### config.mk
export PLATFORM = ihp-sg13g2
export DESIGN_NAME = pulse_train_sequencer
export DESIGN_NICKNAME = d
export VERILOG_FILES = /design/src/rtl/pulse_train_sequencer.sv
export SDC_FILE = /design/constraint.sdc
export NUM_CORES = 1
export LEC_CHECK = 0
export BUFFER_PORTS_ARGS = -buffer_cell sg13g2_buf_4
export CAP_MARGIN = 20
export CORE_UTILIZATION = 43
export DETAILED_ROUTE_END_ITERATION = 12
export GPL_ROUTABILITY_DRIVEN = 1
export REMOVE_ABC_BUFFERS = 1
export SYNTH_ARGS = -nofsm -noshare
export SYNTH_HDL_FRONTEND = slang
export SYNTH_SLANG_ARGS = --single-unit
export TNS_END_PERCENT = 10
### constraint.sdc
create_clock -name clk -period 1.8 [get_ports clk]
set_input_delay 0.36 -clock clk [delete_from_list [all_inputs] [get_ports clk]]
set_output_delay 0.36 -clock clk [all_outputs]
set_load 0.01 [all_outputs]
### src/rtl/pulse_train_sequencer.sv
// Burst sequencer for the toggling pulse-train generator: arms the generator, waits for done,
// times the synchronized echo rising edge and reports one latency result per burst.
module pulse_train_sequencer #(
    parameter int unsigned CNT_W   = 32,
    parameter int unsigned IDX_W   = 16,
    parameter int unsigned TIMEOUT = 1000000
) (
    input  logic             clk,
    input  logic             reset,
    input  logic             start,
    input  logic             abort,
    input  logic [IDX_W-1:0] num_bursts,
    input  logic [CNT_W-1:0] gap_cycles,
    input  logic             gen_done,
    input  logic             echo,
    output logic             gen_reset,
    output logic             lat_valid,
    output logic             lat_timeout,
    output logic [CNT_W-1:0] lat_data,
    output logic [IDX_W-1:0] burst_idx,
    output logic             busy,
    output logic             done
);

    localparam logic [CNT_W-1:0] TimeoutVal  = CNT_W'(TIMEOUT);
    localparam logic [CNT_W-1:0] TimeoutLast = CNT_W'(TIMEOUT - 1);

    typedef enum logic [2:0] {
        StIdle,
        StArm,
        StRun,
        StWaitEcho,
        StReport,
        StGap,
        StFin
    } state_e;

    state_e           state_q, state_d;
    logic [IDX_W-1:0] num_bursts_q, num_bursts_d;
    logic [CNT_W-1:0] gap_cycles_q, gap_cycles_d;
    logic [IDX_W-1:0] burst_idx_q, burst_idx_d;
    logic [CNT_W-1:0] lat_cnt_q, lat_cnt_d;
    logic [CNT_W-1:0] lat_data_q, lat_data_d;
    logic [CNT_W-1:0] gap_cnt_q, gap_cnt_d;
    logic             timed_out_q, timed_out_d;

    logic echo_s1_q, echo_s2_q, echo_s3_q;
    logic echo_rise;

    // Synchronizer plus delayed copy; runs in every state so that an echo that is
    // already high when WAIT_ECHO is entered never looks like a fresh edge.
    always_ff @(posedge clk) begin
        if (reset) begin
            echo_s1_q <= 1'b0;
            echo_s2_q <= 1'b0;
            echo_s3_q <= 1'b0;
        end else begin
            echo_s1_q <= echo;
            echo_s2_q <= echo_s1_q;
            echo_s3_q <= echo_s2_q;
        end
    end

    assign echo_rise = echo_s2_q & ~echo_s3_q;

    always_ff @(posedge clk) begin
        if (reset) begin
            state_q      <= StIdle;
            num_bursts_q <= '0;
            gap_cycles_q <= '0;
            burst_idx_q  <= '0;
            lat_cnt_q    <= '0;
            lat_data_q   <= '0;
            gap_cnt_q    <= '0;
            timed_out_q  <= 1'b0;
        end else begin
            state_q      <= state_d;
            num_bursts_q <= num_bursts_d;
            gap_cycles_q <= gap_cycles_d;
            burst_idx_q  <= burst_idx_d;
            lat_cnt_q    <= lat_cnt_d;
            lat_data_q   <= lat_data_d;
            gap_cnt_q    <= gap_cnt_d;
            timed_out_q  <= timed_out_d;
        end
    end

    always_comb begin
        state_d      = state_q;
        num_bursts_d = num_bursts_q;
        gap_cycles_d = gap_cycles_q;
        burst_idx_d  = burst_idx_q;
        lat_cnt_d    = lat_cnt_q;
        lat_data_d   = lat_data_q;
        gap_cnt_d    = gap_cnt_q;
        timed_out_d  = timed_out_q;

        if (abort && (state_q != StIdle)) begin
            state_d = StIdle;
        end else begin
            unique case (state_q)
                StIdle: begin
                    if (start) begin
                        num_bursts_d = num_bursts;
                        gap_cycles_d = gap_cycles;
                        burst_idx_d  = '0;
                        state_d      = (num_bursts == '0) ? StFin : StArm;
                    end
                end
                StArm: begin
                    state_d = StRun;
                end
                StRun: begin
                    if (gen_done) begin
                        lat_cnt_d = '0;
                        state_d   = StWaitEcho;
                    end
                end
                StWaitEcho: begin
                    // An edge in the final counting cycle still wins over the timeout.
                    if (echo_rise) begin
                        lat_data_d  = lat_cnt_q;
                        timed_out_d = 1'b0;
                        state_d     = StReport;
                    end else if (lat_cnt_q == TimeoutLast) begin
                        lat_data_d  = TimeoutVal;
                        timed_out_d = 1'b1;
                        state_d     = StReport;
                    end else begin
                        lat_cnt_d = lat_cnt_q + CNT_W'(1);
                    end
                end
                StReport: begin
                    if (burst_idx_q == num_bursts_q - IDX_W'(1)) begin
                        state_d = StFin;
                    end else begin
                        burst_idx_d = burst_idx_q + IDX_W'(1);
                        if (gap_cycles_q != '0) begin
                            gap_cnt_d = gap_cycles_q;
                            state_d   = StGap;
                        end else begin
                            state_d = StArm;
                        end
                    end
                end
                StGap: begin
                    if (gap_cnt_q <= CNT_W'(1)) begin
                        state_d = StArm;
                    end else begin
                        gap_cnt_d = gap_cnt_q - CNT_W'(1);
                    end
                end
                StFin: begin
                    state_d = StIdle;
                end
                default: begin
                    state_d = StIdle;
                end
            endcase
        end
    end

    // Outputs decode the registered state only; no input reaches an output combinationally.
    always_comb begin
        gen_reset   = (state_q == StIdle) || (state_q == StArm) ||
                      (state_q == StGap)  || (state_q == StFin);
        lat_valid   = (state_q == StReport) && !timed_out_q;
        lat_timeout = (state_q == StReport) && timed_out_q;
        busy        = (state_q != StIdle);
        done        = (state_q == StFin);
        lat_data    = lat_data_q;
        burst_idx   = burst_idx_q;
    end

endmodule

* After elaboration in Yosys (flattened, before gate mapping)
Cells that the tools add are included.
** Cells by class
- Mux-type cells :: 24
- Bitwise logic cells :: 3
- Equal/unequal tests :: 17
- Magnitude comparators :: 1
- $add $sub $neg :: 4
- Reductions and logical operators :: 22
** Operator list (count)
- $mux 32 :: 8
- $pmux 32 s2 :: 2
- $add 32x1->32 const B :: 1
- $eq 32x20->1 const B :: 1
- $le 32x1->1 const B :: 1
- $mux 16 :: 2
- $pmux 16 s2 :: 1
- $reduce_bool 32->1 :: 1
- $sub 32x1->32 const B :: 1
- $mux 3 :: 8
- $pmux 3 s6 :: 1
- $add 16x1->16 const B :: 1
- $eq 16x16->1 :: 1
- $logic_not 16->1 :: 1
- $ne 2x2->1 const B :: 8
- $sub 16x1->16 const B :: 1
- $reduce_and 5->1 :: 2
- $eq 3x3->1 const B :: 3
- $reduce_and 4->1 :: 2
- $reduce_bool 2->1 :: 4
- $eq 3x2->1 const B :: 2
- $reduce_and 3->1 :: 2
- $eq 3x1->1 const B :: 1
- $logic_and 1x1->1 :: 3
- 9 further kinds :: 13
** Storage, ports and cells
- Logic and storage cells :: 82
- Input port bits :: 54
- Bits in registers :: 167
- Output and inout bits :: 53

* Longest topological paths before layout
Gate-level depths: netlist of run 1.
- Word-level depth :: 4
- Mapped depth :: 12

* Least setup slack after synthesis of run 1
OpenSTA, ideal clock, no wires.
- Path kind :: register to register
- From :: reg num_bursts_q[0]
- To :: reg gap_cnt_q[28]
- Path slack :: 36 ps
- Data required time :: 1662 ps
- Stages on the path, launching flop included :: 12
- Arrival :: 1626 ps
- Path buffers :: 3
- Path through :: dfrbpq_1 > buf_8 > nor4_2 > and4_2 > a221oi_1 > or4_1 > and4_2 > buf_8 > a21o_1 > buf_8 > a21o_1 > a221oi_1
** On the way
- Word-level cells in the longest chain between the ends :: 4
** Ends and longest elaborated chain
- from (decl) :: line 39 : logic [IDX_W-1:0] num_bursts_q, num_bursts_d;
- from (signal assigned) :: line 78 : num_bursts_q <= num_bursts_d;
- $sub 16x1->16 :: line 134 : if (burst_idx_q == num_bursts_q - IDX_W'(1)) begin
- $eq 16x16->1 :: line 134
- $ne 2x2->1 (no source line)
- $reduce_and 5->1 (no source line)
- to (signal assigned) :: line 83 : gap_cnt_q <= gap_cnt_d;
- to (decl) :: line 44 : logic [CNT_W-1:0] gap_cnt_q, gap_cnt_d;
Every way passes these cells.
A chain may end at the register's enable or synchronous reset.

* Worst setup path after layout of run 1
- From :: reg num_bursts_q[6]
- To :: reg burst_idx_q[6] (netlist: burst_idx[6])
** On the way
- Word-level cells in the longest chain between the ends :: 4
** Ends and longest elaborated chain
- $sub 16x1->16 :: line 134
- $eq 16x16->1 :: line 134
- $ne 2x2->1 (no source line)
- $reduce_and 4->1 (no source line)
- to (signal assigned) :: line 80 : burst_idx_q <= burst_idx_d;
- to (decl) :: line 41 : logic [IDX_W-1:0] burst_idx_q, burst_idx_d;
Every way passes these cells.

==> flow_metrics.env, run 1 <==
export IMPL_status="finished, violations left"
export IMPL_violations="max-fanout violations, negative setup slack"
export IMPL_crit_start="num_bursts_q[6]$_SDFFE_PP0P_"
export IMPL_max_cap_viol_count=0
export IMPL_path_max_fanout=6
export IMPL_first_pass_iters=4
export IMPL_nWellTaps=0
export IMPL_fin_cells=1552
export IMPL_grt_usage=0.0886
export IMPL_min_period_ns=1.81
export IMPL_drc=0
export IMPL_dp_hpwl_um=29100
export IMPL_antenna_found_initial=0
export IMPL_vias_per_cell=5.71
export IMPL_hold_class="primary input to flop"
export IMPL_drv_fanout=1
export IMPL_grt_pass1_vias=9004
export IMPL_wl_um=37300
export IMPL_critPathLaunchType="flop"
export IMPL_wl_per_cell_um=24.1
export IMPL_area_growth_pct=30.0
export IMPL_rsz0062_at_grt="true"
export IMPL_final_setup_viol_count=1
export IMPL_cts_max_level=5
export IMPL_crit_reg2reg_launch="num_bursts_q[6]$_SDFFE_PP0P_"
export IMPL_portBuffers=106
export IMPL_leakage_nw=1170
export IMPL_clockRootBuffer="buf_8"
export IMPL_start_util=0.439
export IMPL_final_hold_violation_count=0
export IMPL_synth_seq_cells=167
export IMPL_dpl_cell_count=1482
export IMPL_yosysWarningCount=1
export IMPL_synth_area_um2=17200
export IMPL_max_slew_margin=0.823
export IMPL_fin_hold_ws_ns=0.140
export IMPL_vias=8862
export IMPL_insertion_delay_ns=0.37
export IMPL_core_um2=39200
export IMPL_cts_hold_buf=0
export IMPL_finalPower_mw=9.80
export IMPL_grt_first_pass_wirelength_um=57700
export IMPL_final_util=0.570
export IMPL_pwr_density_cell_nw_per_um2=439
export IMPL_die_area_um2=55200
export IMPL_drt_iter0_drc=539
export IMPL_cp_data_arrival_time_ns=2.04
export IMPL_grt_max_degree=17
export IMPL_worst_pin_slew_ns=0.443
export IMPL_die_y_um=235
export IMPL_slew_viol_final=0
export IMPL_syn_mean_instance_area_um2=15.1
export IMPL_cts_made_buffers=49
export IMPL_ys_types=35
export IMPL_synthesis_instances=1138
export IMPL_post_route_period_util=1.01
export IMPL_required_ns=2.03
export IMPL_core_rowCount=52
export IMPL_drive_above_1_share=0.141
export IMPL_ant_nets=0
export IMPL_die_w_um=235
export IMPL_cts_buffer_depth=3
export IMPL_setup_slack_ns=-0.0118
export IMPL_gp_congestion=0.479
export IMPL_clock_sinks=167
export IMPL_ioPinCount=107
export IMPL_place_ws_ns=-0.121
export IMPL_yosysSeqAreaShare=0.476
export IMPL_grt_ovfl_total=0
export IMPL_nets=1601
export IMPL_ys_flop_type="dfrbpq_1"
export IMPL_antenna_cells=0
export IMPL_finalClockSkew_ns=0.00631
export IMPL_hp_start="echo"
export IMPL_vdd_drop_max_uv=6080
export IMPL_cts_tree="done"
export IMPL_path_clk_slew_ns=0.03
export IMPL_timing_fmax_mhz=552
export IMPL_criticalPathCategory="flop to flop"
export IMPL_crit_path_end_kind="flop"
==> flip-flops by register name, indices dropped and copies added (netlist names) <==
signal and count:
gap_cnt_q 32, gap_cycles_q 32, lat_cnt_q 32, lat_data 32, burst_idx 16, num_bursts_q 16
state_q 3, echo_s1_q 1, echo_s2_q 1, echo_s3_q 1, timed_out_q 1
==> metrics by stage <==
stage          TNS [ns]  instance area (um2)
2_1_floorplan    -24.62                17400
3_3_place_gp     -0.371                20500
3_5_place_dp      -1.25                20500
4_1_cts         -0.0309                22100
5_1_grt           -3.93                22300
6_report        -0.0118                22300
==> final cells by class <==
cell class,instances,area [um2]
clock inverter,7,38.1
sequential,167,8190
timing repair buffer,301,3250
clock buffer,49,1500
inverter,43,234
fill,2209,16800
tie,167,1210
multi-input combinational,818,7900
==> critical path, cell delays in order, from the launching register on <==
cell      delay, ns
dfrbpq_1       0.19
xnor2_1        0.17
buf_1          0.13
nor4_2         0.15
nor2_1         0.08
a221oi_1       0.19
and4_2         0.28
buf_8          0.11
a21o_2         0.13
buf_1          0.08
o21ai_1        0.07
a21oi_2        0.10
==> cells in the mapped netlist, types with 10 or more instances <==
library cell,number,share of area
nand2b_1,26,0.014
a221oi_1,19,0.016
a21o_1,11,0.0081
nor2_1,107,0.045
dfrbpq_1,167,0.48
nor2b_1,27,0.014
a21oi_1,125,0.066
inv_1,43,0.014
a22oi_1,33,0.021
nand3_1,22,0.012
o21ai_1,81,0.043
and4_1,10,0.0085
buf_2,10,0.0053
nor4_1,38,0.024
xnor2_1,24,0.020
buf_1,86,0.036
nor3_1,29,0.015
and2_1,27,0.014
nand4_1,27,0.017
nand2_1,149,0.063
nand3b_1,11,0.0081
==> worst paths after layout <==
| path | endpoint | slack (ns) | cells past startpoint |
|---|---|---|---|
| worst max-delay path | burst_idx[6]$_SDFFE_PP0P_ | -0.01 | 11 |
| worst min-delay path | echo_s1_q$_SDFF_PP0_ | 0.14 | 2 |
| worst max register to register | burst_idx[6]$_SDFFE_PP0P_ | -0.01 | 11 |
| worst min register to register | echo_s2_q$_SDFF_PP0_ | 0.27 | 1 |
==> logic make-up after synthesis <==
family,share of synthesized area
and+or+nand+nor,0.261
AOI/OAI and AO/OA,0.155
DFF,0.476
buffers and inverters,0.0710
xor gates and xnor gates,0.0270
muxes,0.00951
other,0.000423
==> metal layers <==
metal | part of all wire | GRT usage | wire length [um] | up-vias
Metal1 | - | - | - | 4728
Metal4 | 0.026 | 0.00110 | 986 | 4
Metal2 | 0.53 | 0.218 | 19800 | 3988
Metal5 | 0.00027 | 0 | 10 | -
Metal3 | 0.44 | 0.143 | 16600 | 142
==> report_power, final <==
part	internal, mW	switching (mW)
registers	5.15	0.0569
clock network	2.65	1.25
logic	0.294	0.403
==> cell usage in the layout, fill, tap and decap left out, types with 10 or more instances in the layout <==
cell type	instances
tiehi	167
buf_1	165
dfrbpq_1	163
nand2_1	147
a21oi_1	119
buf_4	114
nor2_1	104
o21ai_1	81
inv_1	50
buf_8	44
nor4_1	33
a22oi_1	33
nor3_1	27
and2_1	27
nand4_1	27
nand2b_1	26
nor2b_1	25
xnor2_1	24
nand3_1	22
a221oi_1	19
buf_16	17
nand3b_1	11
and4_1	10
buf_2	10
==> what timing repair did <==
item,4_1_cts,5_1_grt
setup buffers,2,12
setup endpoints to repair,35,54
resized for setup,9,27
pin swaps,8,58
(Power assumes the default switching activity.)
==> run 2: changes to the inputs <==
- CORE_ASPECT_RATIO: default -> 1.2
==> flow_metrics.env, run 2 (synthesis gave the netlist of run 1 again) <==
export IMPL_leakage_nw=1170
export IMPL_nets=1595
export IMPL_core_um2=39200
export IMPL_fin_hold_ws_ns=0.137
export IMPL_cp_data_arrival_time_ns=2.07
export IMPL_metal2_length_um=20300
export IMPL_path_max_fanout=8
export IMPL_core_rowCount=57
export IMPL_vias=8825
export IMPL_drc=0
export IMPL_mostFrequentLayoutCells="167 x tiehi, 164 x dfrbpq_1, 154 x buf_1, 146 x nand2_1, 124 x a21oi_1"
export IMPL_max_cap_viol_count=0
export IMPL_crit_reg2reg_launch="num_bursts_q[3]$_SDFFE_PP0P_"
export IMPL_worst_pin_slew_ns=0.525
export IMPL_crit_chain="nor4_2 -> buf_2 -> nand3_1 -> a21o_1 -> a221oi_1 -> and4_2 -> a21o_2 -> buf_8 -> o21ai_1 -> a21oi_1"
export IMPL_pwr_density_cell_nw_per_um2=441
export IMPL_gp_congestion=0.509
export IMPL_cts_max_level=5
export IMPL_hp_start="echo"
export IMPL_clockRootBuffer="buf_8"
export IMPL_hold_class="primary input to flop"
export IMPL_insertion_delay_ns=0.38
export IMPL_wl_um=36500
export IMPL_portBuffers=106
export IMPL_setup_slack_ns=-0.0189
export IMPL_vdd_drop_max_uv=17300
export IMPL_min_period_ns=1.82
export IMPL_cts_buffer_depth=3
export IMPL_drive_above_1_share=0.141
export IMPL_metal3_length_um=15100
export IMPL_max_slew_margin=0.791
export IMPL_r2r_slack_ns=-0.02
export IMPL_required_ns=2.05
export IMPL_vias_per_cell=5.71
export IMPL_violations="max-fanout violations, negative setup slack"
export IMPL_antenna_cells=0
export IMPL_grt_pass1_vias=8861
export IMPL_antenna_found_initial=0
export IMPL_die_y_um=254
export IMPL_p_sw_mw=1.69
export IMPL_grt_max_degree=17
export IMPL_cts_tree="done"
export IMPL_max_stage_delay_ns=0.31
export IMPL_status="finished, violations left"
export IMPL_cts_made_buffers=49
export IMPL_sequentialPowerShare=0.532
export IMPL_final_hold_violation_count=0
export IMPL_ant_nets=0
export IMPL_slew_viol_final=0
export IMPL_die_w_um=217
export IMPL_fin_cells=1546
export IMPL_cts_hold_buf=0
export IMPL_timing_fmax_mhz=550
export IMPL_layout_commonest_cell="tiehi"
export IMPL_crit_slowest_cell="and4_2"
export IMPL_r2r_end="gap_cnt_q[4]$_SDFFE_PP0P_"
export IMPL_finalPower_mw=9.78
export IMPL_nWellTaps=0
export IMPL_final_setup_viol_count=18
export IMPL_dp_hpwl_um=28800
export IMPL_internal_power_mw=8.09
export IMPL_critPathLaunchType="flop"
export IMPL_path_clk_slew_ns=0.03
export IMPL_wl_per_cell_um=23.6
export IMPL_route_metal4_wl_um=1130
export IMPL_finalClockSkew_ns=0.00969
export IMPL_rsz0062_at_grt="true"
export IMPL_clkPwrFrac=0.397
export IMPL_r2r_cells=10
export IMPL_ioPinCount=107
export IMPL_start_util=0.438
export IMPL_min_path_cells=2
export IMPL_p_comb_frac=0.071
export IMPL_holdPathEnd="echo_s1_q$_SDFF_PP0_"
export IMPL_criticalPathCategory="flop to flop"
export IMPL_grt_first_pass_wirelength_um=58300
export IMPL_drt_iter0_drc=534
export IMPL_drv_fanout=1
export IMPL_crit_path_end_kind="flop"
export IMPL_grt_usage=0.0893
export IMPL_fillers=2251
export IMPL_p_sw_frac=0.173
export IMPL_clock_sinks=167
export IMPL_area_growth_pct=29.2
export IMPL_first_pass_iters=4
export IMPL_die_area_um2=55200
export IMPL_grt_ovfl_total=0
export IMPL_dpl_cell_count=1480
export IMPL_post_route_period_util=1.01
-- run 2: final cells by class --
cell class / count / area, um2 / share of cell area
multi-input combinational: 818 / 7870 / 0.355
sequential: 167 / 8190 / 0.369
clock buffer: 49 / 1500 / 0.0678
clock inverter: 7 / 38.1 / 0.00172
tie: 167 / 1210 / 0.0546
inverter: 43 / 234 / 0.0105
timing repair buffer: 295 / 3150 / 0.142
-- run 2: worst max-delay path, delay by kind of cell (launching register included) --
family                 cells  cell delay (ns)
AO/OA/AOI/OAI              5             0.68
AND/OR/NAND/NOR            3             0.55
buffers and inverters      2             0.25
flip-flops                 1             0.20
-- run 2: routing by layer --
| metal | share of wire | vias up | global-route usage |
|---|---|---|---|
| Metal5 | 0.00055 | - | 0 |
| Metal4 | 0.031 | 3 | 0.000717 |
| Metal3 | 0.41 | 177 | 0.132 |
| Metal2 | 0.55 | 3916 | 0.236 |
| Metal1 | - | 4729 | - |
-- run 2: repair_timing --
| item | CTS | global route |
|---|---|---|
| gates resized for setup | 15 | 22 |
| pin swaps | 37 | 20 |
| endpoints found under the setup margin | 46 | 75 |
| setup buffers | 8 | 2 |
-- run 2: how the worst max path moves through the flow --
stage,to,depth (start not counted),startpoint
2_1_floorplan,gap_cnt_q[0]$_SDFFE_PP0P_,7,state_q[1]$_SDFFE_PP0P_
3_3_place_gp,gap_cnt_q[27]$_SDFFE_PP0P_,10,num_bursts_q[1]$_SDFFE_PP0P_
3_5_place_dp,gap_cnt_q[21]$_SDFFE_PP0P_,10,num_bursts_q[1]$_SDFFE_PP0P_
4_1_cts,gap_cnt_q[4]$_SDFFE_PP0P_,10,num_bursts_q[3]$_SDFFE_PP0P_
5_1_grt,gap_cnt_q[17]$_SDFFE_PP0P_,11,num_bursts_q[3]$_SDFFE_PP0P_
6_report,gap_cnt_q[4]$_SDFFE_PP0P_,10,num_bursts_q[3]$_SDFFE_PP0P_
-- run 2: through the flow --
| step | util | instance area [um2] | TNS [ns] | worst slack, ns |
|---|---|---|---|---|
| finish | 0.566 | 22200 | -0.169 | -0.0189 |
| global route | 0.566 | 22200 | -3.10 | -0.126 |
| CTS | 0.563 | 22100 | -0.0847 | -0.0189 |
| detailed placement | 0.520 | 20400 | -1.99 | -0.111 |
| global placement | 0.520 | 20400 | -0.968 | -0.0716 |
| floorplan | - | 17400 | -24.62 | -0.558 |
-- run 2: power by group through the flow --
stage / clock, mW / combinational [mW] / sequential, mW
floorplan: 0 / 0.353 / 5.23
global placement: 0 / 0.658 / 5.24
detailed placement: 0 / 0.667 / 5.25
CTS: 3.93 / 0.680 / 5.20
global route: 4.11 / 0.771 / 5.21
finish: 3.88 / 0.689 / 5.20
==> run 3: changes to the inputs <==
- PLACE_DENSITY_LB_ADDON: default -> 0.05
==> flow_metrics.env, run 3 (synthesis gave the netlist of run 1 again) <==
export IMPL_status="finished, violations left"
export IMPL_violations="max-fanout violations, negative setup slack"
export IMPL_route_metal4_wl_um=727
export IMPL_cp_data_arrival_time_ns=2.07
export IMPL_clkPwrFrac=0.399
export IMPL_timing_fmax_mhz=541
export IMPL_ioPinCount=107
export IMPL_criticalPathCategory="flop to flop"
export IMPL_crit_slowest_cell="and4_2"
export IMPL_final_setup_viol_count=35
export IMPL_nets=1605
export IMPL_final_util=0.567
export IMPL_pwr_density_cell_nw_per_um2=441
export IMPL_dp_hpwl_um=29100
export IMPL_die_area_um2=55200
export IMPL_internal_power_mw=8.09
export IMPL_metal2_length_um=20100
export IMPL_post_route_period_util=1.03
export IMPL_sequentialPowerShare=0.530
export IMPL_hp_start="echo"
export IMPL_nWellTaps=0
export IMPL_slew_viol_final=0
export IMPL_ant_nets=0
export IMPL_portBuffers=106
export IMPL_crit_path_end_kind="flop"
export IMPL_cts_made_buffers=49
export IMPL_fin_hold_ws_ns=0.141
export IMPL_gp_congestion=0.512
export IMPL_min_period_ns=1.85
export IMPL_dpl_cell_count=1490
export IMPL_wl_per_cell_um=24.0
export IMPL_clock_sinks=167
export IMPL_die_w_um=217
export IMPL_drc=0
export IMPL_rsz0062_at_grt="true"
export IMPL_cts_tree="done"
export IMPL_leakage_nw=1170
export IMPL_cts_hold_buf=0
export IMPL_mostFrequentLayoutCells="167 x tiehi, 165 x buf_1, 164 x dfrbpq_1, 149 x nand2_1, 121 x a21oi_1"
export IMPL_p_sw_mw=1.72
export IMPL_critPathLaunchType="flop"
export IMPL_start_util=0.438
export IMPL_grt_max_degree=17
export IMPL_crit_start="num_bursts_q[1]$_SDFFE_PP0P_"
export IMPL_clockRootBuffer="buf_8"
export IMPL_path_max_fanout=8
export IMPL_vdd_drop_max_uv=5680
export IMPL_vias=8943
export IMPL_crit_chain="nor4_2 -> buf_2 -> nand3_1 -> a21o_1 -> a221oi_1 -> and4_2 -> a21oi_2 -> buf_8 -> buf_8 -> a221oi_1"
export IMPL_worst_path_buf_inv=3
export IMPL_drive_above_1_share=0.134
export IMPL_hold_class="primary input to flop"
export IMPL_die_y_um=254
export IMPL_crit_reg2reg_launch="num_bursts_q[1]$_SDFFE_PP0P_"
export IMPL_area_growth_pct=29.5
export IMPL_p_sw_frac=0.175
export IMPL_grt_first_pass_wirelength_um=59400
export IMPL_antenna_found_initial=0
export IMPL_grt_pass1_vias=9253
export IMPL_final_hold_violation_count=0
export IMPL_cts_buffer_depth=3
export IMPL_cts_max_level=5
export IMPL_vias_per_cell=5.75
export IMPL_drt_iter0_drc=488
export IMPL_metal3_length_um=16500
export IMPL_worst_pin_slew_ns=0.328
export IMPL_grt_ovfl_total=0
export IMPL_first_pass_iters=4
export IMPL_wl_um=37400
export IMPL_max_stage_delay_ns=0.28
export IMPL_fin_cells=1556
export IMPL_p_comb_frac=0.070
export IMPL_critPathTopFamily="compound AO/OA/AOI/OAI gates"
export IMPL_core_um2=39200
export IMPL_drv_fanout=1
export IMPL_fillers=2256
export IMPL_antenna_cells=0
export IMPL_core_rowCount=57
export IMPL_max_slew_margin=0.869
export IMPL_insertion_delay_ns=0.37
export IMPL_path_clk_slew_ns=0.03
export IMPL_finalClockSkew_ns=0.00708
export IMPL_max_cap_viol_count=0
export IMPL_grt_usage=0.0910
export IMPL_layout_commonest_cell="tiehi"
export IMPL_setup_slack_ns=-0.0470
export IMPL_required_ns=2.02
==> run 3: cell count changes in the layout (fill, tap and decap cells not counted), sizes merged <==
cell	before	now
buf	344	354
==> run 3: timing repair <==
action                                  in CTS  in global routing
setup buffers                                6                  4
resized for setup                           11                 10
pin swaps                                   15                 17
endpoints found under the setup margin      43                 55
==> run 3: final timing paths <==
check                                to  slack [ns]  cells past startpoint
max reg2reg  gap_cnt_q[11]$_SDFFE_PP0P_       -0.05                     10
min reg2reg        echo_s2_q$_SDFF_PP0_        0.26                      1
max          gap_cnt_q[11]$_SDFFE_PP0P_       -0.05                     10
min                echo_s1_q$_SDFF_PP0_        0.14                      2
==> run 3: area by class of cell <==
| class | instances | area [um2] | area share |
|---|---|---|---|
| timing repair buffer | 305 | 3240 | 0.146 |
| clock inverter | 7 | 38.1 | 0.00171 |
| clock buffer | 49 | 1500 | 0.0676 |
| inverter | 43 | 234 | 0.0105 |
| tie | 167 | 1210 | 0.0545 |
| sequential | 167 | 8190 | 0.368 |
| multi-input combinational | 818 | 7830 | 0.352 |
==> run 3: through the flow <==
step / setup WS [ns] / setup TNS, ns / cell area [um2] / total power [mW]
final: -0.0470 / -0.852 / 22200 / 9.81
after global placement: -0.0305 / -0.442 / 20500 / 5.92
after detailed placement: -0.0656 / -1.34 / 20500 / 5.92
after floorplan: -0.558 / -24.62 / 17400 / 5.59
after global routing: -0.186 / -6.38 / 22200 / 10.1
after CTS: -0.0245 / -0.143 / 22200 / 9.86
==> run 3: power groups by stage <==
stage | Combinational [mW] | Sequential, mW | Clock (mW)
after floorplan | 0.353 | 5.23 | 0
after global placement | 0.673 | 5.24 | 0
after detailed placement | 0.675 | 5.24 | 0
after CTS | 0.685 | 5.20 | 3.97
after global routing | 0.773 | 5.21 | 4.13
final | 0.690 | 5.20 | 3.92
==> run 3: per-layer routing <==
metal   share of wire  global-route usage  vias to the layer above
Metal1              -                   -                     4738
Metal2           0.54               0.230                     4080
Metal3           0.44               0.143                      125
Metal4          0.019            0.000478                        0
Metal5              0                   0                        -
